--- src/rtl/uart_rx_frame_pkg.sv ---
// uart_rx_frame_pkg: FSM state encodings and oversampling constants shared with the TX side
package uart_rx_frame_pkg;
    localparam int OVERSAMPLE = 16;
    localparam logic [3:0] MID_TICK = 4'(OVERSAMPLE / 2 - 1);
    localparam logic [3:0] LAST_TICK = 4'(OVERSAMPLE - 1);
    localparam logic [2:0] S_IDLE = 3'd0;
    localparam logic [2:0] S_START = 3'd1;
    localparam logic [2:0] S_DATA = 3'd2;
    localparam logic [2:0] S_PARITY = 3'd3;
    localparam logic [2:0] S_STOP = 3'd4;
    localparam logic [2:0] S_WAIT_IDLE = 3'd5;
endpackage

--- src/rtl/uart_rx_frame_if.sv ---
// uart_rx_frame_if: received-byte valid/ready channel towards the bus-side registers
interface uart_rx_frame_if #(parameter int DATA_BITS = 8);
    logic [DATA_BITS-1:0] rx_data;
    logic rx_valid;
    logic rx_ready;
    logic frame_err;
    logic parity_err;
    logic overrun_err;
    modport master(output rx_data, rx_valid, frame_err, parity_err, overrun_err, input rx_ready);
    modport slave(input rx_data, rx_valid, frame_err, parity_err, overrun_err, output rx_ready);
endinterface

--- src/rtl/uart_rx_frame_sipo.sv ---
// sipo_reg: right-shifting SIPO, new bit enters the MSB so an LSB-first stream lands in order
module sipo_reg #(parameter int WIDTH = 8) (
    input  logic             clk,
    input  logic             rst_n,
    input  logic             en,
    input  logic             serial_in,
    output logic [WIDTH-1:0] parallel_out
);
    // shift one bit in per enable
    always_ff @(posedge clk or negedge rst_n) begin
        if (!rst_n) parallel_out <= '0;
        else if (en) parallel_out <= {serial_in, parallel_out[WIDTH-1:1]};
    end
endmodule

--- src/rtl/uart_rx_frame.sv ---
// uart_rx_frame: 16x oversampled UART receiver with parity/stop checks and valid/ready output
module uart_rx_frame
    import uart_rx_frame_pkg::*;
#(parameter int DATA_BITS = 8) (
    input  logic clk,
    input  logic rst_n,
    input  logic baud_tick,
    input  logic rx,
    input  logic parity_en,
    input  logic parity_odd,
    uart_rx_frame_if.master bus
);
    localparam logic [3:0] LAST_BIT = 4'(DATA_BITS - 1);
    logic rx_meta, rxs;
    logic [2:0] state;
    logic [3:0] tick_cnt, bit_cnt;
    logic par_en, par_odd, perr, stop_bit, deliver;
    logic [DATA_BITS-1:0] shift_data;
    logic last_tick;
    assign last_tick = tick_cnt == LAST_TICK;
    sipo_reg #(.WIDTH(DATA_BITS)) u_sipo (
        .clk(clk),
        .rst_n(rst_n),
        .en(baud_tick && last_tick && state == S_DATA),
        .serial_in(rxs),
        .parallel_out(shift_data)
    );
    // two-flop synchronizer for the asynchronous serial line, idles high
    always_ff @(posedge clk or negedge rst_n) begin
        if (!rst_n) {rxs, rx_meta} <= 2'b11;
        else {rxs, rx_meta} <= {rx_meta, rx};
    end
    // frame FSM and tick/bit counters, advancing only on baud ticks
    always_ff @(posedge clk or negedge rst_n) begin
        if (!rst_n) begin
            state <= S_IDLE;
            tick_cnt <= '0;
            bit_cnt <= '0;
            par_en <= 1'b0;
            par_odd <= 1'b0;
            perr <= 1'b0;
            stop_bit <= 1'b1;
            deliver <= 1'b0;
        end else begin
            deliver <= 1'b0;
            if (baud_tick) begin
                tick_cnt <= tick_cnt + 4'd1;
                case (state)
                    S_IDLE: if (!rxs) begin
                        state <= S_START;
                        tick_cnt <= '0;
                    end
                    S_START: if (tick_cnt == MID_TICK) begin
                        state <= rxs ? S_IDLE : S_DATA;
                        tick_cnt <= '0;
                        bit_cnt <= '0;
                        par_en <= parity_en;
                        par_odd <= parity_odd;
                        perr <= 1'b0;
                    end
                    S_DATA: if (last_tick) begin
                        bit_cnt <= bit_cnt == LAST_BIT ? 4'd0 : bit_cnt + 4'd1;
                        if (bit_cnt == LAST_BIT) state <= par_en ? S_PARITY : S_STOP;
                    end
                    S_PARITY: if (last_tick) begin
                        perr <= ^shift_data ^ rxs ^ par_odd;
                        state <= S_STOP;
                    end
                    S_STOP: if (last_tick) begin
                        stop_bit <= rxs;
                        deliver <= 1'b1;
                        state <= rxs ? S_IDLE : S_WAIT_IDLE;
                    end
                    S_WAIT_IDLE: if (rxs) state <= S_IDLE;
                    default: state <= S_IDLE;
                endcase
            end
        end
    end
    // output holding register: load a finished frame, flag overrun if the old one is unread
    always_ff @(posedge clk or negedge rst_n) begin
        if (!rst_n) begin
            bus.rx_data <= '0;
            bus.rx_valid <= 1'b0;
            bus.frame_err <= 1'b0;
            bus.parity_err <= 1'b0;
            bus.overrun_err <= 1'b0;
        end else begin
            bus.overrun_err <= 1'b0;
            if (deliver && (!bus.rx_valid || bus.rx_ready)) begin
                bus.rx_data <= shift_data;
                bus.frame_err <= ~stop_bit;
                bus.parity_err <= perr;
                bus.rx_valid <= 1'b1;
            end else if (deliver) begin
                bus.overrun_err <= 1'b1;
            end else if (bus.rx_ready) begin
                bus.rx_valid <= 1'b0;
            end
        end
    end
endmodule

--- src/flat_wrapper.sv ---
// flat-port wrapper written by rule: the top's interface ports become plain ports
module uart_rx_frame_flat import uart_rx_frame_pkg::*;
#(parameter int DATA_BITS = 8)
  (clk, rst_n, baud_tick, rx, parity_en, parity_odd, bus_rx_data, bus_rx_valid, bus_frame_err, bus_parity_err, bus_overrun_err, bus_rx_ready);
  uart_rx_frame_if #(.DATA_BITS(DATA_BITS)) bus_i ();
  input  logic clk;
  input  logic rst_n;
  input  logic baud_tick;
  input  logic rx;
  input  logic parity_en;
  input  logic parity_odd;
  output wire logic [$bits(bus_i.rx_data)-1:0] bus_rx_data;
  output wire logic [$bits(bus_i.rx_valid)-1:0] bus_rx_valid;
  output wire logic [$bits(bus_i.frame_err)-1:0] bus_frame_err;
  output wire logic [$bits(bus_i.parity_err)-1:0] bus_parity_err;
  output wire logic [$bits(bus_i.overrun_err)-1:0] bus_overrun_err;
  input wire logic [$bits(bus_i.rx_ready)-1:0] bus_rx_ready;
  assign bus_rx_data = bus_i.rx_data;
  assign bus_rx_valid = bus_i.rx_valid;
  assign bus_frame_err = bus_i.frame_err;
  assign bus_parity_err = bus_i.parity_err;
  assign bus_overrun_err = bus_i.overrun_err;
  assign bus_i.rx_ready = bus_rx_ready;
  uart_rx_frame #(.DATA_BITS(DATA_BITS)) u_core (.clk(clk), .rst_n(rst_n), .baud_tick(baud_tick), .rx(rx), .parity_en(parity_en), .parity_odd(parity_odd), .bus(bus_i));
endmodule
--- config.mk ---
export PLATFORM = asap7
export DESIGN_NAME = uart_rx_frame_flat
export DESIGN_NICKNAME = d
export VERILOG_FILES = /design/src/rtl/uart_rx_frame_pkg.sv /design/src/rtl/uart_rx_frame_if.sv /design/src/rtl/uart_rx_frame_sipo.sv /design/src/rtl/uart_rx_frame.sv /design/src/flat_wrapper.sv
export SDC_FILE = /design/constraint.sdc
export NUM_CORES = 1
export LEC_CHECK = 0
export ABC_AREA = 1
export BUFFER_PORTS_ARGS = -buffer_cell BUFx2_ASAP7_75t_R
export CAP_MARGIN = 25
export CORE_MARGIN = 1
export CORE_UTILIZATION = 30
export CORNER = WC
export DETAILED_ROUTE_END_ITERATION = 6
export PLACE_DENSITY = 0.59
export SLEW_MARGIN = 20
export SYNTH_ARGS = -nofsm -noshare
export SYNTH_HDL_FRONTEND = slang
export SYNTH_SLANG_ARGS = --single-unit
--- constraint.sdc ---
# times in ps, capacitances in fF
create_clock -name clk -period 520 [get_ports clk]
set_clock_uncertainty 15 [all_clocks]
set_input_delay 104 -clock clk [delete_from_list [all_inputs] [get_ports clk]]
set_output_delay 104 -clock clk [all_outputs]
set_load 2 [all_outputs]
==> run_results.csv, run 1 <==
group,metric,value,unit
status,outcome,"finished clean",
place,dpl.hpwl,343,um
cells_and_area,antennaDiodeCount,0,
place,dp_slack,43.0,ps
clock_tree,clock_sinks,38,
detailed_routing,totalWireLength,445,um
grt,grt_pass1_wl,764,um
grt,track_usage,3.91,%
detailed_routing,m4_wirelength,30,um
synthesis,yosysUniqueCellTypes,26,
clock_tree,cts_buffer_depth,2,
synthesis,syn_area,30.4,um2
synthesis,netlist_top_cells_area,"DFFASRHQNx1 (47%), NOR2x1 (8.0%), AO21x1 (6.0%), XOR2x2 (5.3%), NAND2x1 (5.2%)",
grt,grt_start_max_net_pins,30,
cells_and_area,final_cells,344,
synthesis,ys_ff_latch,38,
place,placed_cell_area,34.6,um2
timing,slew_violations,0,
floorplan,die_height,12.1,um
detailed_routing,firstDrtPassIters,3,
detailed_routing,wl_m2,187,um
cells_and_area,drive_above_1_share,22.2,%
clock_tree,tritoncts,"done",
synthesis,avgSynthCellArea,0.144,um2
floorplan,design.portCount,19,
synthesis,async_flop_share,100,%
min_path,hold_path.class,"in -> reg",
synthesis,synth_top_area_cell,"DFFASRHQNx1",
clock_tree,ctsResizeCount,0,
run,cap_violations,0,
critical_path,start_kind,"register",
timing,setup_slack,37.6,ps
grt,grt_pass1_vias,1747,
pwr,ir_drop,2720,uV
detailed_routing,dr.first_iter.drc_count,46,
cells_and_area,design_area,35.7,um2
clock_tree,htree_levels,2,
floorplan,coreArea,100,um2
synthesis,synth_warnings,1,
timing,finalCritPeriodShare,92.8,%
detailed_routing,post_drt_wl_per_cell,1.29,um
clock_tree,root_buffer,"BUFx2",
timing,fin_crit,482,ps
floorplan,start_util,30.3,%
clock_tree,numCtsBuffers,5,
pwr,power.density,8680,mW/mm2
synthesis,synth_ff_type,"DFFASRHQNx1",
detailed_routing,antenna_left,0,
grt,grt_overflow,0,
cells_and_area,syn_to_final_growth,17.2,%
detailed_routing,viasPerCell,5.34,
critical_path,worstPathArrival,521,ps
timing,rsz0062_at_grt,"no",
pwr,p_leak,322,nW
cells_and_area,nNetsFinal,277,
detailed_routing,vias,1837,
detailed_routing,m3_length,217,um
timing,setup_viol,0,
timing,fmax,2070,MHz
clock_tree,insertion_delay,79,ps
cells_and_area,num-fill-cells,500,
timing,hold_viol_final,0,
synthesis,synth_top_area_share,47.3,%
floorplan,fp.dieArea,146,um2
critical_path,worstSetupEndpointType,"register",
pwr,p_total,0.310,mW
place,post-place-cells,334,
synthesis,yosysSeqAreaShare,47.3,%
place,port_buffers,18,
floorplan,die_w,12.1,um
timing,slew-limit-headroom,37.4,%
clock_tree,clkTransAtPathRegs,47,ps
floorplan,row_count,37,
critical_path,path_class,"reg -> reg",
detailed_routing,drc_errors,0,
critical_path,required,559,ps
timing,worst-slew-pin-transition,200,ps
synthesis,syn_inst,211,
timing,setup_tns,0,ps
critical_path,crit_fanout,16,
place,place.gp.congestion,0.517,
worst max-delay path, cell delays in order (launching register included):
cell and delay, ps:
DFFASRHQNx1 156, INVx5 23, AND3x1 83, INVx3 21, OR3x1 44, BUFx3 50, NAND2x1 25, OA21x2 36
Yosys cell counts, types with 3 or more instances:
master,count
BUFx2,4
NOR2x1,28
AND3x1,8
INVx1,32
DFFASRHQNx1,38
OA21x2,8
AOI21x1,8
AO21x1,21
OAI21x1,9
NAND3x1,4
AND2x2,5
OR3x1,3
NAND2x1,18
XOR2x2,10
layer usage:
metal,vias to the layer above,part of all wire (%),global-route usage (%)
M7,-,0,0
M6,0,0,0
M5,0,2.0,1.03
M4,12,6.7,1.32
M3,69,49,7.87
M2,1015,42,8.93
M1,741,-,-
stage by stage:
step,utilization (%),hold slack [ps]
floorplan,-,46.2
finish,35.6,32.5
global route,35.6,24.9
detailed placement,34.5,53.5
CTS,35.3,4.09
global placement,34.5,52.9
layout by cell type, fill, tap and decap left out, types with 8 or more instances in the layout:
cell type    instances
OAI21x1              9
NAND2x1             18
XOR2x2              10
DFFASRHQNx1         38
AND3x1               8
TIEHIx1             38
AO21x1              21
BUFx2               24
OA21x2               8
AOI21x1              8
NOR2x1              28
INVx1               32
power breakdown:
| part | total (mW) | internal [mW] | switching (mW) |
|---|---|---|---|
| Sequential | 0.124 | 0.0993 | 0.0242 |
| Clock | 0.0413 | 0.0203 | 0.0209 |
| Combinational | 0.145 | 0.0699 | 0.0748 |
final timing paths:
check	from	end	slack, ps	depth (start not counted)
worst max register to register	u_core.state[1]	u_core.u_sipo.parallel_out[5]	38	7
max in group asynchronous	rst_n	u_core.deliver	317	2
worst min-delay path	rx	u_core.rx_meta	32	2
min in group asynchronous	rst_n	u_core.bus.rx_data[4]	36	1
worst max-delay path	u_core.state[1]	u_core.u_sipo.parallel_out[5]	38	7
worst min register to register	u_core.rx_meta	u_core.rxs	52	1
final cells by class:
type	instances	area [um2]	share of cell area, %
timing repair buffer	23	1.79	5.03
sequential	38	14.4	40.4
tap	74	2.16	6.05
clock buffer	7	0.773	2.17
inverter	35	1.63	4.58
multi-input combinational	129	13.3	37.1
tie	38	1.66	4.66
sequential cells by signal, indices dropped and copies added, names as in the netlist:
signal,cells
u_core.bus.rx_data,8
u_core.bus.overrun_err,1
u_core.state,3
u_core.tick_cnt,4
u_core.bit_cnt,4
u_core.u_sipo.parallel_out,8
u_core.rx_meta,1
u_core.par_odd,1
u_core.deliver,1
u_core.rxs,1
u_core.stop_bit,1
u_core.perr,1
u_core.par_en,1
u_core.bus.parity_err,1
u_core.bus.rx_valid,1
u_core.bus.frame_err,1
cell families after synthesis:
kind of cell	Yosys count	synth area share, %
and+or+nand+nor	69	21.0
AOI/OAI and AO/OA	49	16.7
buffers and inverters	43	9.00
DFF	38	47.3
xor gates and xnor gates	11	5.80
other	1	0.144
timing repair:
item,in CTS,in global routing
endpoints found under the hold margin,0,1
hold buffers,0,1
setup buffers,0,0
Power figures use the tool's default switching activity.
==> run 2: changes to the inputs <==
--- a/config.mk
+++ b/config.mk
@@ -11,6 +11,7 @@
 export CORE_MARGIN = 1
 export CORE_UTILIZATION = 30
 export CORNER = WC
+export CTS_BUF_LIST = BUFx16f_ASAP7_75t_R
 export DETAILED_ROUTE_END_ITERATION = 6
 export PLACE_DENSITY = 0.59
 export SLEW_MARGIN = 20
==> run 2 against run 1 <==
Net effect: hold slack improved by 4.9 ps; combinational power about the same; clock-buffer cell count decreased by 2; sequential power about the same; design area increased by 2.5%; register-to-register slack about the same.
==> run_results.csv, run 2 (synthesis gave the netlist of run 1 again) <==
group,metric,value,unit
detailed_routing,drc_errors,0,
floorplan,start_util,30.3,%
detailed_routing,dr.first_iter.drc_count,38,
clock_tree,postCtsSetupRepairBufs,0,
timing,worst-slew-pin-transition,200,ps
cells_and_area,drive_above_1_share,21.9,%
clock_tree,numCtsBuffers,5,
floorplan,fp.dieArea,146,um2
timing,slew_violations,0,
critical_path,crit_fanout,16,
clock_tree,ctsResizeCount,0,
detailed_routing,viasPerCell,5.32,
clock_tree,insertion_delay,55,ps
critical_path,slowest_delay,145,ps
critical_path,path_class,"reg -> reg",
clock_tree,cts_hold_buf,0,
timing,hold_viol_final,0,
cells_and_area,nNetsFinal,276,
detailed_routing,totalWireLength,445,um
pwr,p_switching,0.125,mW
detailed_routing,firstDrtPassIters,3,
floorplan,coreArea,100,um2
pwr,p_int,0.223,mW
min_path,hold_path.class,"in -> reg",
place,dpl.hpwl,343,um
timing,fin_crit,482,ps
clock_tree,clkTransAtPathRegs,14,ps
timing,setup_tns,0,ps
grt,grt_start_max_net_pins,30,
floorplan,die_height,12.1,um
cells_and_area,layout.cells.most_common_list,"DFFASRHQNx1 (38), TIEHIx1 (38), INVx1 (32), NOR2x1 (28), AO21x1 (21)",
clock_tree,clock_sinks,38,
grt,grt_pass1_wl,770,um
timing,finalCritPeriodShare,92.7,%
cells_and_area,num-fill-cells,500,
pwr,p_leak,344,nW
grt,grt_pass1_vias,1759,
critical_path,crit_slowest_cell,"DFFASRHQNx1",
critical_path,cp_cell_sequence,"INVx5, AND3x1, INVx3, OR3x1, BUFx3, NAND2x1, OA21x2",
critical_path,required,528,ps
pwr,ir_drop,3110,uV
grt,track_usage,3.99,%
cells_and_area,final_cells,343,
grt,grt_overflow,0,
detailed_routing,vias,1824,
critical_path,start_kind,"register",
timing,fmax,2070,MHz
pwr,seq_power_share,35.8,%
place,post-place-cells,334,
timing,rsz0062_at_grt,"no",
detailed_routing,antenna_left,0,
clock_tree,tritoncts,"done",
pwr,pwr-share-comb,41.6,%
clock_tree,cts_buffer_depth,2,
pwr,switching_share,35.9,%
run,cap_violations,0,
critical_path,worstSetupEndpointType,"register",
place,place.gp.congestion,0.517,
clock_tree,root_buffer,"BUFx16f",
place,port_buffers,18,
pwr,p_clk_share,22.5,%
critical_path,worstPathArrival,490,ps
timing,slew-limit-headroom,37.6,%
clock_tree,htree_levels,2,
status,outcome,"finished clean",
floorplan,die_w,12.1,um
cells_and_area,syn_to_final_growth,20.1,%
pwr,power.density,9520,mW/mm2
cells_and_area,top_regs,"u_core.bus.rx_data (8), u_core.u_sipo.parallel_out (8)",
floorplan,design.portCount,19,
timing,setup_viol,0,
cells_and_area,antennaDiodeCount,0,
floorplan,row_count,37,
detailed_routing,post_drt_wl_per_cell,1.30,um
run 2: through the flow:
step           worst slack [ps]  hold WS (ps)  cell area (um2)  total power, mW  utilization [%]
6_report                   37.8          37.4             36.6            0.348             36.4
5_1_grt                    22.1          35.4             36.6            0.363             36.4
4_1_cts                    39.0          36.7             36.3            0.350             36.2
3_5_place_dp               43.0          53.5             34.6            0.271             34.5
3_3_place_gp               49.4          52.9             34.6            0.270             34.5
2_1_floorplan              87.3          46.2             32.1            0.251                -
run 2: layout make-up:
| type | instances | area [um2] | area share (%) |
|---|---|---|---|
| inverter | 35 | 1.63 | 4.47 |
| timing repair buffer | 22 | 1.72 | 4.71 |
| sequential | 38 | 14.4 | 39.4 |
| clock inverter | 2 | 0.117 | 0.319 |
| tie | 38 | 1.66 | 4.55 |
| clock buffer | 5 | 1.60 | 4.39 |
| tap | 74 | 2.16 | 5.90 |
| multi-input combinational | 129 | 13.3 | 36.3 |
run 2: worst paths after layout:
kind | start | endpoint | slack, ps | cells after the start
worst min register to register | u_core.rx_meta | u_core.rxs | 53 | 1
worst max register to register | u_core.state[1] | u_core.u_sipo.parallel_out[5] | 38 | 7
worst min-delay path | rx | u_core.rx_meta | 37 | 1
max in group asynchronous | rst_n | u_core.deliver | 292 | 2
worst max-delay path | u_core.state[1] | u_core.u_sipo.parallel_out[5] | 38 | 7
min in group asynchronous | rst_n | u_core.bus.rx_data[4] | 74 | 1
run 2: power by group through the flow:
stage / Clock [mW] / Combinational, mW / Sequential (mW)
2_1_floorplan: 0 / 0.131 / 0.120
3_3_place_gp: 0 / 0.144 / 0.126
3_5_place_dp: 0 / 0.145 / 0.126
4_1_cts: 0.0795 / 0.146 / 0.125
5_1_grt: 0.0820 / 0.154 / 0.127
6_report: 0.0785 / 0.145 / 0.125
run 2: worst max-delay path: cells and delay by family (launching register included):
kind / cells / cell delay (ps)
AND/OR/NAND/NOR: 3 / 153
flip-flops: 1 / 145
buffers and inverters: 3 / 94
AO/OA/AOI/OAI: 1 / 36
run 2: layer usage:
| layer | vias up | global-route usage (%) | wire length, um |
|---|---|---|---|
| M6 | 0 | 0 | 0 |
| M2 | 1015 | 9.08 | 192 |
| M3 | 57 | 7.87 | 215 |
| M5 | 0 | 1.12 | 10 |
| M1 | 739 | - | - |
| M7 | - | 0 | 0 |
| M4 | 13 | 1.49 | 27 |
==> run 3: changes to the inputs <==
--- a/config.mk
+++ b/config.mk
@@ -5,7 +5,6 @@
 export SDC_FILE = /design/constraint.sdc
 export NUM_CORES = 1
 export LEC_CHECK = 0
-export ABC_AREA = 1
 export BUFFER_PORTS_ARGS = -buffer_cell BUFx2_ASAP7_75t_R
 export CAP_MARGIN = 25
 export CORE_MARGIN = 1
==> run 3 against run 2 <==
Net effect: area after synthesis decreased by 2.5%; cell count shrank 3.5%; combinational power shrank 18%; hold slack got worse by 1.7 ps; fmax up 6.2%; sequential share of layout area up 0.46 points; design area down 1.2%; utilization up 1.2 points; global-route usage grew 0.59 points; sequential power shrank 11%; register-to-register slack gained 28 ps; clock power is 6.8% higher; highest routed layer unchanged.
==> run_results.csv, run 3 <==
group,metric,value,unit
floorplan,row_count,36,
pwr,p_leak,347,nW
clock_tree,root_buffer,"BUFx16f",
critical_path,required,525,ps
pwr,switching_share,33.6,%
place,place.gp.congestion,0.545,
min_path,hold_path_depth,1,
critical_path,start_kind,"register",
cells_and_area,num-fill-cells,501,
place,post-place-cells,323,
timing,worst-slew-pin-transition,206,ps
critical_path,path_class,"reg -> reg",
floorplan,coreArea,96.1,um2
pwr,pwr-share-comb,37.8,%
critical_path,timing.rr.end,"u_core.u_sipo.parallel_out[7]",
detailed_routing,antenna_left,0,
min_path,hold_end,"u_core.rx_meta",
floorplan,design.portCount,19,
critical_path,critical_path_depth,4,
critical_path,reg2reg_depth,4,
synthesis,ys_ff_latch,38,
clock_tree,insertion_delay,57,ps
cells_and_area,antennaDiodeCount,0,
detailed_routing,firstDrtPassIters,4,
cells_and_area,final_cells,331,
detailed_routing,viasPerCell,5.83,
grt,grt_overflow,0,
place,dp_slack,68.4,ps
clock_tree,ctsResizeCount,0,
place,port_buffers,18,
status,outcome,"finished clean",
clock_tree,tritoncts,"done",
detailed_routing,drc_errors,0,
pwr,p_int,0.208,mW
detailed_routing,totalWireLength,508,um
floorplan,fp.dieArea,143,um2
synthesis,netlist_top_cells_area,"DFFASRHQNx1 (49%), OA21x2 (6.2%), NAND2x1 (5.0%), XNOR2x2 (4.9%), AOI21x1 (4.7%)",
timing,slew_violations,0,
timing,setup_viol,0,
synthesis,yosys-top-cells-count,"DFFASRHQNx1 (38), INVx1 (25), OA21x2 (18)",
timing,rsz0062_at_grt,"no",
critical_path,cp_cell_sequence,"AND3x1, INVx1, OR3x1, AOI21x1",
synthesis,synth_top_area_cell,"DFFASRHQNx1",
min_path,hold_path_startpoint,"rx",
cells_and_area,syn_to_final_growth,21.8,%
clock_tree,postCtsSetupRepairBufs,0,
pwr,power.density,8690,mW/mm2
clock_tree,clkTransAtPathRegs,16,ps
synthesis,yosysSeqAreaShare,48.6,%
timing,slew-limit-headroom,35.8,%
synthesis,yosysUniqueCellTypes,33,
clock_tree,cts_hold_buf,0,
floorplan,die_w,11.9,um
critical_path,path_delay_family,"simple AND/OR/NAND/NOR gates",
clock_tree,clock_sinks,38,
clock_tree,cts_buffer_depth,2,
cells_and_area,drive_above_1_share,32.0,%
pwr,ir_drop,2850,uV
synthesis,avgSynthCellArea,0.150,um2
grt,track_usage,4.58,%
timing,setup_slack,65.8,ps
critical_path,crit_slowest_cell,"DFFASRHQNx1",
synthesis,synthMostInstantiatedCell,"DFFASRHQNx1",
detailed_routing,vias,1931,
pwr,p_total,0.314,mW
critical_path,reg2reg_slack,66,ps
synthesis,synth_ff_type,"DFFASRHQNx1",
synthesis,syn_area,29.7,um2
pwr,p_clk_share,26.7,%
synthesis,async_flop_share,100,%
floorplan,die_height,11.9,um
pwr,p_switching,0.105,mW
critical_path,worstPathArrival,459,ps
timing,hold_viol_final,0,
detailed_routing,post_drt_wl_per_cell,1.53,um
timing,fin_crit,454,ps
place,dpl.hpwl,358,um
grt,grt_pass1_wl,827,um
floorplan,start_util,30.9,%
timing,finalCritPeriodShare,87.4,%
min_path,hold_path.class,"in -> reg",
cells_and_area,top_regs,"u_core.bus.rx_data (8), u_core.u_sipo.parallel_out (8)",
pwr,seq_power_share,35.5,%
run,cap_violations,0,
critical_path,worstSetupEndpointType,"register",
synthesis,synth_top_area_share,48.6,%
synthesis,syn_inst,198,
critical_path,worstSetupStartpoint,"u_core.state[2]",
critical_path,crit_fanout,13,
synthesis,synth_warnings,1,
grt,grt_start_max_net_pins,29,
critical_path,worstPathBufferInverterCount,1,
cells_and_area,layout.cells.most_common_list,"DFFASRHQNx1 (38), TIEHIx1 (38), INVx1 (25), BUFx2 (24), OA21x2 (18)",
critical_path,reg2reg_from,"u_core.state[2]",
timing,fmax,2200,MHz
critical_path,slowest_delay,140,ps
timing,setup_tns,0,ps
clock_tree,numCtsBuffers,5,
cells_and_area,nNetsFinal,265,
grt,grt_pass1_vias,1800,
clock_tree,htree_levels,2,
detailed_routing,dr.first_iter.drc_count,48,
[run 3: final cells by class]
| class | count | area (um2) | share of cell area, % |
|---|---|---|---|
| flip-flops and latches | 38 | 14.4 | 39.9 |
| multi-input cells | 124 | 13.1 | 36.2 |
| clock inverters | 3 | 0.248 | 0.686 |
| tie cells | 38 | 1.66 | 4.60 |
| clock buffers | 5 | 1.60 | 4.44 |
| well taps | 72 | 2.10 | 5.81 |
| repair buffers | 25 | 1.84 | 5.08 |
| inverters | 26 | 1.21 | 3.35 |
[run 3: logic make-up after synthesis]
logic type / share of synthesized area (%)
AOI/OAI and AO/OA: 20.0
xor gates and xnor gates: 5.41
buffers and inverters: 7.27
DFF: 48.6
other: 0.147
and+or+nand+nor: 18.6
[run 3: power by group through the flow]
stage,registers (mW),logic (mW),clock network (mW)
floorplan,0.108,0.105,0
global placement,0.112,0.117,0
detailed placement,0.113,0.118,0
CTS,0.112,0.119,0.0850
global route,0.113,0.124,0.0873
finish,0.111,0.119,0.0838
[run 3: metrics by stage]
stage / cell area (um2) / hold WS, ps / utilization [%]
after CTS: 36.1 / 34.6 / 37.6
after floorplan: 31.3 / 46.2 / -
final: 36.1 / 35.7 / 37.6
after global routing: 36.1 / 34.5 / 37.6
after global placement: 34.3 / 52.7 / 35.7
after detailed placement: 34.3 / 53.7 / 35.7
[run 3: per-layer routing]
layer	global-route usage [%]	share of wire [%]	vias to the layer above	wire length [um]
M1	-	-	741	-
M4	1.67	8.7	19	44
M5	1.40	3.0	0	15
M3	8.58	47	88	239
M7	0	0	-	0
M6	0	0	0	0
M2	10.9	41	1083	208
[run 3: how the worst max path moves through the flow]
stage | to | slack, ps
final | u_core.u_sipo.parallel_out[7] | 66
after global routing | u_core.u_sipo.parallel_out[7] | 55
after CTS | u_core.u_sipo.parallel_out[2] | 70
after detailed placement | u_core.u_sipo.parallel_out[0] | 68
after global placement | u_core.u_sipo.parallel_out[2] | 73
after floorplan | u_core.bit_cnt[2] | 90
